--- src/rtl/uart_tx_mio.sv ---
// ---------------------------------------------------------------------------
// uart_tx_mio
// Memory-mapped 8N1 UART transmitter for the MIO peripheral bus.
// CPU stores are captured from the bus write word into a small byte FIFO.
// The FIFO drains through a start/data/stop shifter whose bit period is a
// programmable divisor. A status word is returned to the bus read mux.
// A level interrupt is raised once the transmitter has fully drained.
//
// Parameters
//   DEPTH        FIFO depth in bytes (power of 2, 2..8)
//   DEFAULT_DIV  bit period in clk cycles after reset
// Ports
//   clk          clock, all state changes on the rising edge
//   rst          synchronous active-high reset
//   EN           write strobe for this device
//   addr         0 = TX data register, 1 = control register
//   P_Data       bus write data
//   rd_data      status word {divisor, 7'b0, irq_en, overflow, busy, full,
//                empty, count}
//   txd          serial output, idle high
//   tx_busy      shifter not idle
//   fifo_full    FIFO holds DEPTH bytes
//   fifo_empty   FIFO holds no bytes
//   INT          irq_en & fifo_empty & ~tx_busy
// ---------------------------------------------------------------------------
module uart_tx_mio #(
    parameter int DEPTH       = 8,
    parameter int DEFAULT_DIV = 434
) (
    input  logic        clk,
    input  logic        rst,
    input  logic        EN,
    input  logic        addr,
    input  logic [31:0] P_Data,
    output logic [31:0] rd_data,
    output logic        txd,
    output logic        tx_busy,
    output logic        fifo_full,
    output logic        fifo_empty,
    output logic        INT
);

    localparam int AW = $clog2(DEPTH);
    localparam int CW = AW + 1;

    typedef enum logic [1:0] {IDLE, START, DATA, STOP} state_e;

    logic [7:0]    mem_q [DEPTH];
    logic [AW-1:0] wr_ptr_q, rd_ptr_q;
    logic [CW-1:0] count_q, count_d;
    logic          overflow_q, overflow_d;
    logic          irq_en_q, irq_en_d;
    logic [15:0]   divisor_q, divisor_d;

    state_e        state_q;
    logic [15:0]   bcnt_q;
    logic [2:0]    bit_idx_q;
    logic [7:0]    shift_q;
    logic          txd_q;

    logic          data_wr, ctrl_wr, push, pop, bit_done;
    logic [15:0]   reload;

    // Control bits above the overflow-clear flag have no function.
    logic          unused_pdata;
    assign unused_pdata = ^P_Data[31:18];

    assign fifo_empty = (count_q == '0);
    assign fifo_full  = (count_q == CW'(DEPTH));
    assign tx_busy    = (state_q != IDLE);
    assign txd        = txd_q;
    assign INT        = irq_en_q & fifo_empty & ~tx_busy;
    assign rd_data    = {divisor_q, 7'd0, irq_en_q, overflow_q, tx_busy,
                         fifo_full, fifo_empty, 4'(count_q)};

    // NOTE: every output of a combinational block gets a default first so no latch is inferred.
    always_comb begin
        data_wr    = EN & ~addr;
        ctrl_wr    = EN & addr;
        bit_done   = (bcnt_q == 16'd0);
        reload     = divisor_q - 16'd1;
        // The shifter takes the head byte when idle, or at the end of a stop bit
        // so the next start bit follows with no idle gap.
        pop        = ~fifo_empty & ((state_q == IDLE) | ((state_q == STOP) & bit_done));
        // A simultaneous pop frees a slot, so a write to a full FIFO is still accepted.
        push       = data_wr & (~fifo_full | pop);
        count_d    = count_q + CW'(push) - CW'(pop);

        overflow_d = overflow_q;
        if (data_wr & fifo_full & ~pop)
            overflow_d = 1'b1;
        if (ctrl_wr & P_Data[17])
            overflow_d = 1'b0;

        irq_en_d   = ctrl_wr ? P_Data[16] : irq_en_q;
        divisor_d  = divisor_q;
        if (ctrl_wr)
            divisor_d = (P_Data[15:0] == 16'd0) ? 16'd1 : P_Data[15:0];
    end

    // NOTE: byte storage is not reset; the count and pointers alone define which entries are valid.
    always_ff @(posedge clk) begin
        if (push)
            mem_q[wr_ptr_q] <= P_Data[7:0];
    end

    // NOTE: sequential state uses non-blocking assignments so every register samples pre-edge values.
    always_ff @(posedge clk) begin
        if (rst) begin
            wr_ptr_q   <= '0;
            rd_ptr_q   <= '0;
            count_q    <= '0;
            overflow_q <= 1'b0;
            irq_en_q   <= 1'b0;
            divisor_q  <= 16'(DEFAULT_DIV);
        end else begin
            if (push)
                wr_ptr_q <= wr_ptr_q + AW'(1);
            if (pop)
                rd_ptr_q <= rd_ptr_q + AW'(1);
            count_q    <= count_d;
            overflow_q <= overflow_d;
            irq_en_q   <= irq_en_d;
            divisor_q  <= divisor_d;
        end
    end

    // Shifter FSM. Each bit lasts divisor cycles: bcnt is loaded with divisor-1
    // and the bit ends in the cycle where it reads zero. A new divisor only
    // takes effect at the next reload.
    always_ff @(posedge clk) begin
        if (rst) begin
            state_q   <= IDLE;
            txd_q     <= 1'b1;
            bcnt_q    <= 16'd0;
            bit_idx_q <= 3'd0;
            shift_q   <= 8'd0;
        end else begin
            case (state_q)
                IDLE: begin
                    txd_q <= 1'b1;
                    if (pop) begin
                        shift_q <= mem_q[rd_ptr_q];
                        bcnt_q  <= reload;
                        txd_q   <= 1'b0;
                        state_q <= START;
                    end
                end
                START: begin
                    if (bit_done) begin
                        bcnt_q    <= reload;
                        bit_idx_q <= 3'd0;
                        txd_q     <= shift_q[0];
                        state_q   <= DATA;
                    end else begin
                        bcnt_q <= bcnt_q - 16'd1;
                    end
                end
                DATA: begin
                    if (bit_done) begin
                        shift_q <= shift_q >> 1;
                        bcnt_q  <= reload;
                        if (bit_idx_q == 3'd7) begin
                            txd_q   <= 1'b1;
                            state_q <= STOP;
                        end else begin
                            bit_idx_q <= bit_idx_q + 3'd1;
                            txd_q     <= shift_q[1];
                        end
                    end else begin
                        bcnt_q <= bcnt_q - 16'd1;
                    end
                end
                STOP: begin
                    if (bit_done) begin
                        if (pop) begin
                            shift_q <= mem_q[rd_ptr_q];
                            bcnt_q  <= reload;
                            txd_q   <= 1'b0;
                            state_q <= START;
                        end else begin
                            txd_q   <= 1'b1;
                            state_q <= IDLE;
                        end
                    end else begin
                        bcnt_q <= bcnt_q - 16'd1;
                    end
                end
                default: begin
                    txd_q   <= 1'b1;
                    state_q <= IDLE;
                end
            endcase
        end
    end

endmodule

--- config.mk ---
export PLATFORM = asap7
export DESIGN_NAME = uart_tx_mio
export DESIGN_NICKNAME = d
export VERILOG_FILES = /design/src/rtl/uart_tx_mio.sv
export SDC_FILE = /design/constraint.sdc
export NUM_CORES = 1
export LEC_CHECK = 0
export ABC_AREA = 1
export BUFFER_PORTS_ARGS = -buffer_cell BUFx2_ASAP7_75t_R
export CORE_MARGIN = 1
export CORE_UTILIZATION = 55
export CORNER = BC
export DETAILED_ROUTE_END_ITERATION = 7
export PLACE_DENSITY_LB_ADDON = 0.08
export SETUP_SLACK_MARGIN = 20.0
export SYNTH_ARGS = -nofsm -noshare
export SYNTH_HDL_FRONTEND = slang
export SYNTH_SLANG_ARGS = --single-unit
--- constraint.sdc ---
# times in ps, capacitances in fF
create_clock -name clk -period 510 [get_ports clk]
set_clock_uncertainty 5 [all_clocks]
set_input_delay 102 -clock clk [delete_from_list [all_inputs] [get_ports clk]]
set_output_delay 102 -clock clk [all_outputs]
set_load 5 [all_outputs]
==> flow_summary.ini, run 1 <==
[run_status]
status = complete, no violations

[setup_path]
cp-startpoint = bcnt_q[0]
ff2ff_setup_slack_ps = 108
crit_end = shift_q[3]
arrival_ps = 445
end_kind = flop
required_ps = 553
critPathKind = flop to flop
reg2reg_depth = 9
worstPathMaxFanout = 15
start_kind = flop
r2r_start = bcnt_q[0]
r2r-end = shift_q[3]

[synthesis]
ys_seq_area_share_pct = 37.8
synth-seq-cells = 125
synth_cell_types = 37
syn_area_sq_um = 96.5
synth-async-reset-ratio_pct = 0
synthTopCellsByArea = DFFHQNx1, OA21x2, AO21x1
synthCells = 791
synth-main-ff-cell = DFFHQNx1
ys_warn_count = 1
synth_largest_area_cell = DFFHQNx1
synth_top_area_share_pct = 37.8
synth_commonest_cells = DFFHQNx1, AO21x1, OA21x2, INVx1, NAND2x1
syn_area_per_cell_sq_um = 0.122
yosysMostFrequentCell = DFFHQNx1

[clocking]
tritoncts = done
root_buffer = BUFx4
clk_pin_slew_ps = 12
clkSinkCount = 125
cts_setup_buffers = 0
cts_hold_buf = 0
cts_inserted_buffers = 17
cts_resized = 0
h-tree-depth = 4
insertion_delay_ps = 65
clk_path_buf_depth = 2

[drt]
first_pass_iters = 3
wl_mm = 1.90
detail-route-antenna-nets = 0
drcViolationCount = 0
wl_m2_um = 722
m3_length_um = 986
dr_total_vias = 6685
wl_m4_um = 149
drtIter0Drc = 129
wire_per_inst_um = 2.05
via_per_inst = 7.20

[power_and_ir_drop]
ir_worst_vdd_uv = 4850
p_seq_share_pct = 31.4
power_switching_uw = 724
p_comb_share_pct = 46.4
p_leak_uw = 0.0666
intPower_uw = 1160
power.density_mw_per_mm2 = 18000
swShare_pct = 38.5
power_frac_clock_pct = 22.2

[floorplan]
core-area_sq_um = 171
dieArea_sq_um = 232
io_pins = 73
start_util_pct = 56.5
rows = 48
fp.dieW_um = 15.2
die_y_um = 15.2

[global_routing]
grt-ovfl-total = 0
grt_max_degree = 38
grt_pass1_vias = 6381
grt_use_total_pct = 10.3
grt_first_pass_wirelength_mm = 3.05

[timing]
finalSetupTns_ps = 0
setup_slack_ps = 108
period_share_pct = 78.9
holdWs_ps = 39.5
fin_crit_ps = 402
finalHoldViolations = 0
tightestPinTransition_ps = 172
rsz0062_at_grt = no
fmax_ghz = 2.49
drv_slew = 0
setup_viol = 0
maxSlewHeadroom_pct = 46.3

[place]
hpwl_mm = 1.35
portBuffers = 51
routabilityCongestion = 0.577
dp_slack_ps = 113

[layout]
multiInputGateArea_sq_um = 52.0
drive_gt1_share_pct = 29.6
antenna_cells = 0
seqCellArea_sq_um = 36.5
area_growth_pct = 8.45
nFillCells = 948
nets = 856

[run]
drv_cap = 0

[hold_path]
hold_class = flop to flop
-- layer usage --
metal / global-route usage (%) / up-vias / part of all wire [%]
M1: - / 2663 / -
M2: 22.3 / 3656 / 38
M3: 22.0 / 321 / 52
M4: 2.94 / 45 / 7.8
M5: 2.66 / 0 / 2.4
M6: 0 / 0 / 0
M7: 0 / - / 0
-- power groups by stage --
stage | Sequential, uW | Combinational (uW) | Clock [uW]
after global placement | 601 | 858 | 0
after global routing | 596 | 910 | 432
after CTS | 591 | 872 | 420
after detailed placement | 603 | 869 | 0
final | 591 | 873 | 418
after floorplan | 586 | 812 | 0
-- logic make-up after synthesis --
group                      count (synthesis)  synth area share, %
AOI/OAI and AO/OA                        294                 30.8
adders and majority gates                  1                0.212
xor gates and xnor gates                  12                 1.99
DFF                                      125                 37.8
and+or+nand+nor                          217                 20.9
other                                      1               0.0453
buffers and inverters                    141                 8.31
-- sequential cells by signal, indices dropped and copies added (netlist names), named ones only --
signal / flops
txd: 1
mem_q: 64
bcnt_q: 16
divisor_q: 16
shift_q: 8
count_q: 4
wr_ptr_q: 3
state_q: 2
bit_idx_q: 3
overflow_q: 1
irq_en_q: 1
rd_ptr_q: 3
-- worst min-delay path by stage --
stage | depth (start not counted) | endpoint | startpoint | slack [ps]
final | 2 | mem_q[5][4] | mem_q[5][4] | 40
after global routing | 2 | mem_q[3][6] | mem_q[3][6] | 41
after CTS | 2 | mem_q[5][4] | mem_q[5][4] | 39
after detailed placement | 2 | mem_q[5][4] | mem_q[5][4] | 39
after global placement | 2 | mem_q[5][6] | mem_q[5][6] | 39
after floorplan | 2 | mem_q[5][4] | mem_q[5][4] | 38
-- cell type report --
| cell class | instances | share of cell area [%] |
|---|---|---|
| multi-input combinational | 524 | 49.7 |
| tap | 96 | 2.68 |
| inverter | 91 | 3.83 |
| clock inverter | 8 | 0.613 |
| sequential | 125 | 34.8 |
| tie | 7 | 0.293 |
| timing repair buffer | 53 | 3.72 |
| clock buffer | 24 | 4.36 |
-- cells in the final DEF, fill, tap and decap left out, types with 2 or more instances in the layout --
cell type	netlist	final
OR2x2	2	2
INVx1	89	89
OA21x2	107	107
AND2x2	19	19
BUFx2	39	55
OA211x2	7	7
NAND2x1	87	87
BUFx10	0	16
NAND2x2	7	7
NAND3x1	3	3
AND4x1	4	4
INVx2	2	2
AO32x1	2	2
OAI21x1	19	19
DFFHQNx1	125	125
INVx5	0	2
NOR2x2	2	2
NOR2x1	51	51
TIELOx1	1	7
AND3x1	32	32
BUFx12	0	2
XNOR2x2	3	3
INVx3	0	6
OR4x1	4	4
AOI21x1	33	33
AO21x1	116	116
XOR2x2	9	9
BUFx3	6	2
OA22x2	2	2
NOR3x1	4	4
AOI22x1	3	3
-- per-stage QoR --
stage          total power (uW)  area, sq um  util, %  std cells
2_1_floorplan              1400         96.7        -        797
3_3_place_gp               1460         99.4     58.2        896
3_5_place_dp               1470         99.4     58.2        896
4_1_cts                    1880          105     61.3        928
5_1_grt                    1940          105     61.3        928
6_report                   1880          105     61.3        928
-- critical path, stage by stage, from the launching register on --
cell	delay, ps
DFFHQNx1	55
AND4x1	52
NAND2x2	17
OAI21x1	49
NAND2x1	53
INVx1	45
AO21x1	47
INVx2	25
AO21x1	23
AOI21x1	9
(Power assumes the default switching activity.)
==> inputs of run 2 (changes only) <==
--- a/config.mk
+++ b/config.mk
@@ -8,7 +8,7 @@
 export ABC_AREA = 1
 export BUFFER_PORTS_ARGS = -buffer_cell BUFx2_ASAP7_75t_R
 export CORE_MARGIN = 1
-export CORE_UTILIZATION = 55
+export CORE_UTILIZATION = 54
 export CORNER = BC
 export DETAILED_ROUTE_END_ITERATION = 7
 export PLACE_DENSITY_LB_ADDON = 0.08
==> constraint.sdc (replaced) <==
# times in ps, capacitances in fF
create_clock -name clk -period 370 [get_ports clk]
set_clock_uncertainty 5 [all_clocks]
set_input_delay 74 -clock clk [delete_from_list [all_inputs] [get_ports clk]]
set_output_delay 74 -clock clk [all_outputs]
set_load 5 [all_outputs]
==> run 2 against run 1 <==
Effect of this change: utilization shrank 1.1 points; global-route usage about the same; critical path depth unchanged; highest routed layer unchanged.
==> flow_summary.ini, run 2 (synthesis gave the netlist of run 1 again) <==
[run_status]
status = complete, no violations

[drt]
first_pass_iters = 4
detail-route-antenna-nets = 0
drcViolationCount = 0
drtIter0Drc = 137
wire_per_inst_um = 2.05
wl_mm = 1.92
via_per_inst = 7.13
dr_total_vias = 6655

[global_routing]
grt_use_total_pct = 10.3
grt_max_degree = 37
busiest_layer = M3
grt_use_m2_pct = 21.8
gr-usage-m3_pct = 22.6
grt_pass1_vias = 6376
grt_first_pass_wirelength_mm = 3.06
grt_use_m4_pct = 2.50
grt-ovfl-total = 0

[place]
portBuffers = 51
routabilityCongestion = 0.599
hpwl_mm = 1.36
dp.cells = 901
placed_cell_area_sq_um = 99.7

[layout]
multiInputGateArea_sq_um = 52.0
largest_register_ffs = 64
nFillCells = 902
design_area_sq_um = 106
area_growth_pct = 9.99
top_regs = mem_q: 64 flops, bcnt_q: 16 flops, divisor_q: 16 flops
layout_common_cells = DFFHQNx1, AO21x1, OA21x2, INVx1, NAND2x1
seqCellArea_sq_um = 36.5
antenna_cells = 0
drive_gt1_share_pct = 29.8
mostFrequentLayoutCell = DFFHQNx1
nets = 859
stdcell_count = 933
top_register = mem_q

[run]
drv_cap = 0

[power_and_ir_drop]
p_leak_uw = 0.0680
finalPower_uw = 2690
ir_worst_vdd_uv = 6640
power.density_mw_per_mm2 = 25400

[clocking]
h-tree-depth = 4
cts_inserted_buffers = 17
cts_setup_buffers = 0
cts_resized = 0
root_buffer = BUFx4
clk_pin_slew_ps = 13
cts_hold_buf = 0
insertion_delay_ps = 63
clkSinkCount = 125
clk_path_buf_depth = 2
tritoncts = done

[timing]
setup_viol = 0
fmax_ghz = 3.05
maxSlewHeadroom_pct = 49.6
period_share_pct = 88.7
drv_slew = 0
finalHoldViolations = 0
finalSetupTns_ps = 0
rsz0062_at_grt = no
fin_crit_ps = 328
tightestPinTransition_ps = 161

[setup_path]
start_kind = flop
worstPathMaxFanout = 12
reg2reg_depth = 9
cp_slowest_cell = DFFHQNx1
required_ps = 424
cp_num_buf_inv = 2
r2r_start = state_q[0]
path_cells = AND2x2, NOR2x1, NOR2x1, NAND2x1, INVx1, AO21x1, INVx2, NAND2x1, OA211x2
r2r-end = shift_q[7]
critPathKind = flop to flop
worst-path-stages = 9
arrival_ps = 382
max_stage_delay_ps = 63
end_kind = flop
ff2ff_setup_slack_ps = 42
crit_family = simple AND/OR/NAND/NOR gates

[floorplan]
dieArea_sq_um = 236
rows = 49
fp.dieW_um = 15.4
start_util_pct = 54.7
die_y_um = 15.4
core-area_sq_um = 176
io_pins = 73

[hold_path]
whs_path_depth = 2
hp-start = P_Data[10]
hold_path_end = divisor_q[10]
hold_class = input pin to flop
## run 2: final cells by class
class	instances	area share, %
clock buffer	25	5.18
clock inverter	7	0.824
inverter	91	3.78
multi-input combinational	524	49.0
sequential	125	34.4
tap	98	2.69
tie	7	0.289
timing repair buffer	56	3.92
## run 2: how the worst max path moves through the flow
stage                     startpoint    endpoint
after floorplan           state_q[1]  count_q[2]
after CTS                 state_q[0]  shift_q[7]
after global placement    state_q[0]  shift_q[7]
after detailed placement  state_q[0]  shift_q[7]
after global routing      state_q[0]   bcnt_q[8]
final                     state_q[0]  shift_q[7]
## run 2: power breakdown
| part | internal, uW | switching, uW |
|---|---|---|
| clock network | 431 | 235 |
| logic | 531 | 685 |
| registers | 716 | 94.2 |
| total | 1680 | 1010 |
## run 2: per-layer routing
layer / part of all wire, % / vias up / wire [um]
M1: - / 2669 / -
M2: 38 / 3660 / 733
M3: 53 / 270 / 1010
M4: 6.5 / 56 / 125
M5: 2.4 / 0 / 46
M6: 0 / 0 / 0
M7: 0 / - / 0
## run 2: through the flow
step | setup slack (ps) | utilization, % | hold slack [ps]
4_1_cts | 42.8 | 60.1 | 21.5
5_1_grt | 31.0 | 60.1 | 19.1
3_3_place_gp | 39.2 | 56.5 | 38.9
6_report | 41.7 | 60.1 | 21.5
3_5_place_dp | 38.6 | 56.5 | 38.8
2_1_floorplan | 77.6 | - | 38.0
==> inputs of run 3 (changes only) <==
--- a/config.mk
+++ b/config.mk
@@ -12,7 +12,9 @@
 export CORNER = BC
 export DETAILED_ROUTE_END_ITERATION = 7
 export PLACE_DENSITY_LB_ADDON = 0.08
+export RECOVER_POWER = 50
 export SETUP_SLACK_MARGIN = 20.0
+export SLEW_MARGIN = 20
 export SYNTH_ARGS = -nofsm -noshare
 export SYNTH_HDL_FRONTEND = slang
 export SYNTH_SLANG_ARGS = --single-unit
==> run 3 against run 2 <==
Effect of this change: fmax shrank 2.7%; cell count is the same; final area shrank 0.26%; highest routed layer unchanged; clock power is essentially flat; register-to-register slack lost 9 ps; power shrank 0.21%; flip-flop and latch count is the same; sequential share of layout area grew 0.090 points; non-clock buffer count is the same.
==> flow_summary.ini, run 3 (synthesis gave the netlist of run 1 again) <==
[drt]
via_per_inst = 7.13
first_pass_iters = 3
wire_per_inst_um = 2.06
detail-route-antenna-nets = 0
m3_length_mm = 1.02
wl_m2_um = 737
dr_total_vias = 6651
drcViolationCount = 0
wl_m4_um = 125
wl_mm = 1.92
drtIter0Drc = 138

[timing]
finalHoldViolations = 0
maxSlewHeadroom_pct = 50.4
period_share_pct = 91.2
fin_crit_ps = 337
tightestPinTransition_ps = 159
fmax_ghz = 2.96
setup_viol = 0
finalSetupTns_ps = 0
drv_slew = 0
rsz0062_at_grt = no

[clocking]
tritoncts = done
clk_path_buf_depth = 2
cts_setup_buffers = 0
clkSinkCount = 125
root_buffer = BUFx4
clk_pin_slew_ps = 12
cts_hold_buf = 0
cts_resized = 0
cts_inserted_buffers = 17
insertion_delay_ps = 63
h-tree-depth = 4

[power_and_ir_drop]
ir_worst_vdd_uv = 6620
intPower_uw = 1680
power.density_mw_per_mm2 = 25400
p_seq_share_pct = 30.1
p_leak_uw = 0.0677
swShare_pct = 37.6
power_frac_clock_pct = 24.8
power_switching_uw = 1010
p_comb_share_pct = 45.1

[layout]
stdcell_count = 933
top_regs = mem_q: 64 flops, bcnt_q: 16 flops, divisor_q: 16 flops
nFillCells = 903
nets = 859
antenna_cells = 0
area_growth_pct = 9.70
multiInputGateArea_sq_um = 51.7
drive_gt1_share_pct = 29.2
mostFrequentLayoutCell = DFFHQNx1
largest_register_ffs = 64
seqCellArea_sq_um = 36.5
top_register = mem_q
layout_common_cells = DFFHQNx1, AO21x1, OA21x2, NAND2x1, INVx1

[floorplan]
start_util_pct = 54.7
die_y_um = 15.4
fp.dieW_um = 15.4
io_pins = 73
rows = 49
core-area_sq_um = 176
dieArea_sq_um = 236

[setup_path]
start_kind = flop
reg2reg_depth = 8
ff2ff_setup_slack_ps = 33
worstPathMaxFanout = 16
end_kind = flop
critPathKind = flop to flop
r2r_start = state_q[0]
required_ps = 419
arrival_ps = 386
r2r-end = mem_q[5][1]

[place]
portBuffers = 51
routabilityCongestion = 0.599
hpwl_mm = 1.36
dp.cells = 901

[global_routing]
grt_first_pass_wirelength_mm = 3.06
grt-ovfl-total = 0
grt_max_degree = 37
grt_use_total_pct = 10.3
grt_pass1_vias = 6376

[hold_path]
hp-start = P_Data[10]
hold_path_end = divisor_q[10]
hold_class = input pin to flop
whs_path_depth = 2

[run_status]
status = complete, no violations

[run]
drv_cap = 0
==> run 3: worst max-delay path, cell delays in order (launching register included) <==
cell,delay (ps)
DFFHQNx1,63
AND2x2,34
NOR2x1,23
NOR2x1,22
NAND2x1,33
AO21x1,34
NOR2x1,37
NAND2x2,40
OA21x2,26
==> run 3: final cells by class <==
type | count | share of cell area, %
multi-input cells | 524 | 48.9
flip-flops and latches | 125 | 34.4
clock buffers | 25 | 5.19
repair buffers | 56 | 3.90
inverters | 91 | 3.79
well taps | 98 | 2.70
clock inverters | 7 | 0.827
tie cells | 7 | 0.289
==> run 3: how the worst max path moves through the flow <==
stage / start / to / slack, ps / cells past startpoint
after floorplan: state_q[1] / count_q[2] / 78 / 11
after global placement: state_q[0] / shift_q[7] / 39 / 9
after detailed placement: state_q[0] / shift_q[7] / 39 / 9
after CTS: state_q[0] / shift_q[7] / 43 / 9
after global routing: state_q[0] / mem_q[7][1] / 19 / 8
final: state_q[0] / mem_q[5][1] / 33 / 8
==> run 3: per-stage QoR <==
| stage | instance area (sq um) | setup WS, ps | utilization [%] | power (uW) | hold slack, ps |
|---|---|---|---|---|---|
| global placement | 99.7 | 39.2 | 56.5 | 2020 | 38.9 |
| CTS | 106 | 42.8 | 60.1 | 2690 | 21.5 |
| finish | 106 | 32.7 | 60.0 | 2690 | 21.8 |
| detailed placement | 99.7 | 38.6 | 56.5 | 2030 | 38.8 |
| floorplan | 96.7 | 77.6 | - | 1930 | 38.0 |
| global route | 106 | 19.1 | 60.0 | 2760 | 19.1 |
==> run 3: power groups by stage <==
| stage | Clock (uW) | Combinational [uW] | Sequential, uW |
|---|---|---|---|
| after CTS | 670 | 1210 | 810 |
| after floorplan | 0 | 1120 | 808 |
| after global routing | 687 | 1250 | 817 |
| after detailed placement | 0 | 1210 | 826 |
| final | 666 | 1210 | 810 |
| after global placement | 0 | 1200 | 824 |
==> run 3: per-layer routing <==
metal,GRT usage [%],share of wire [%],vias to the layer above
M1,-,-,2669
M2,21.8,38,3676
M3,22.6,53,257
M4,2.50,6.5,49
M5,2.71,2.3,0
M6,0,0,0
M7,0,0,-
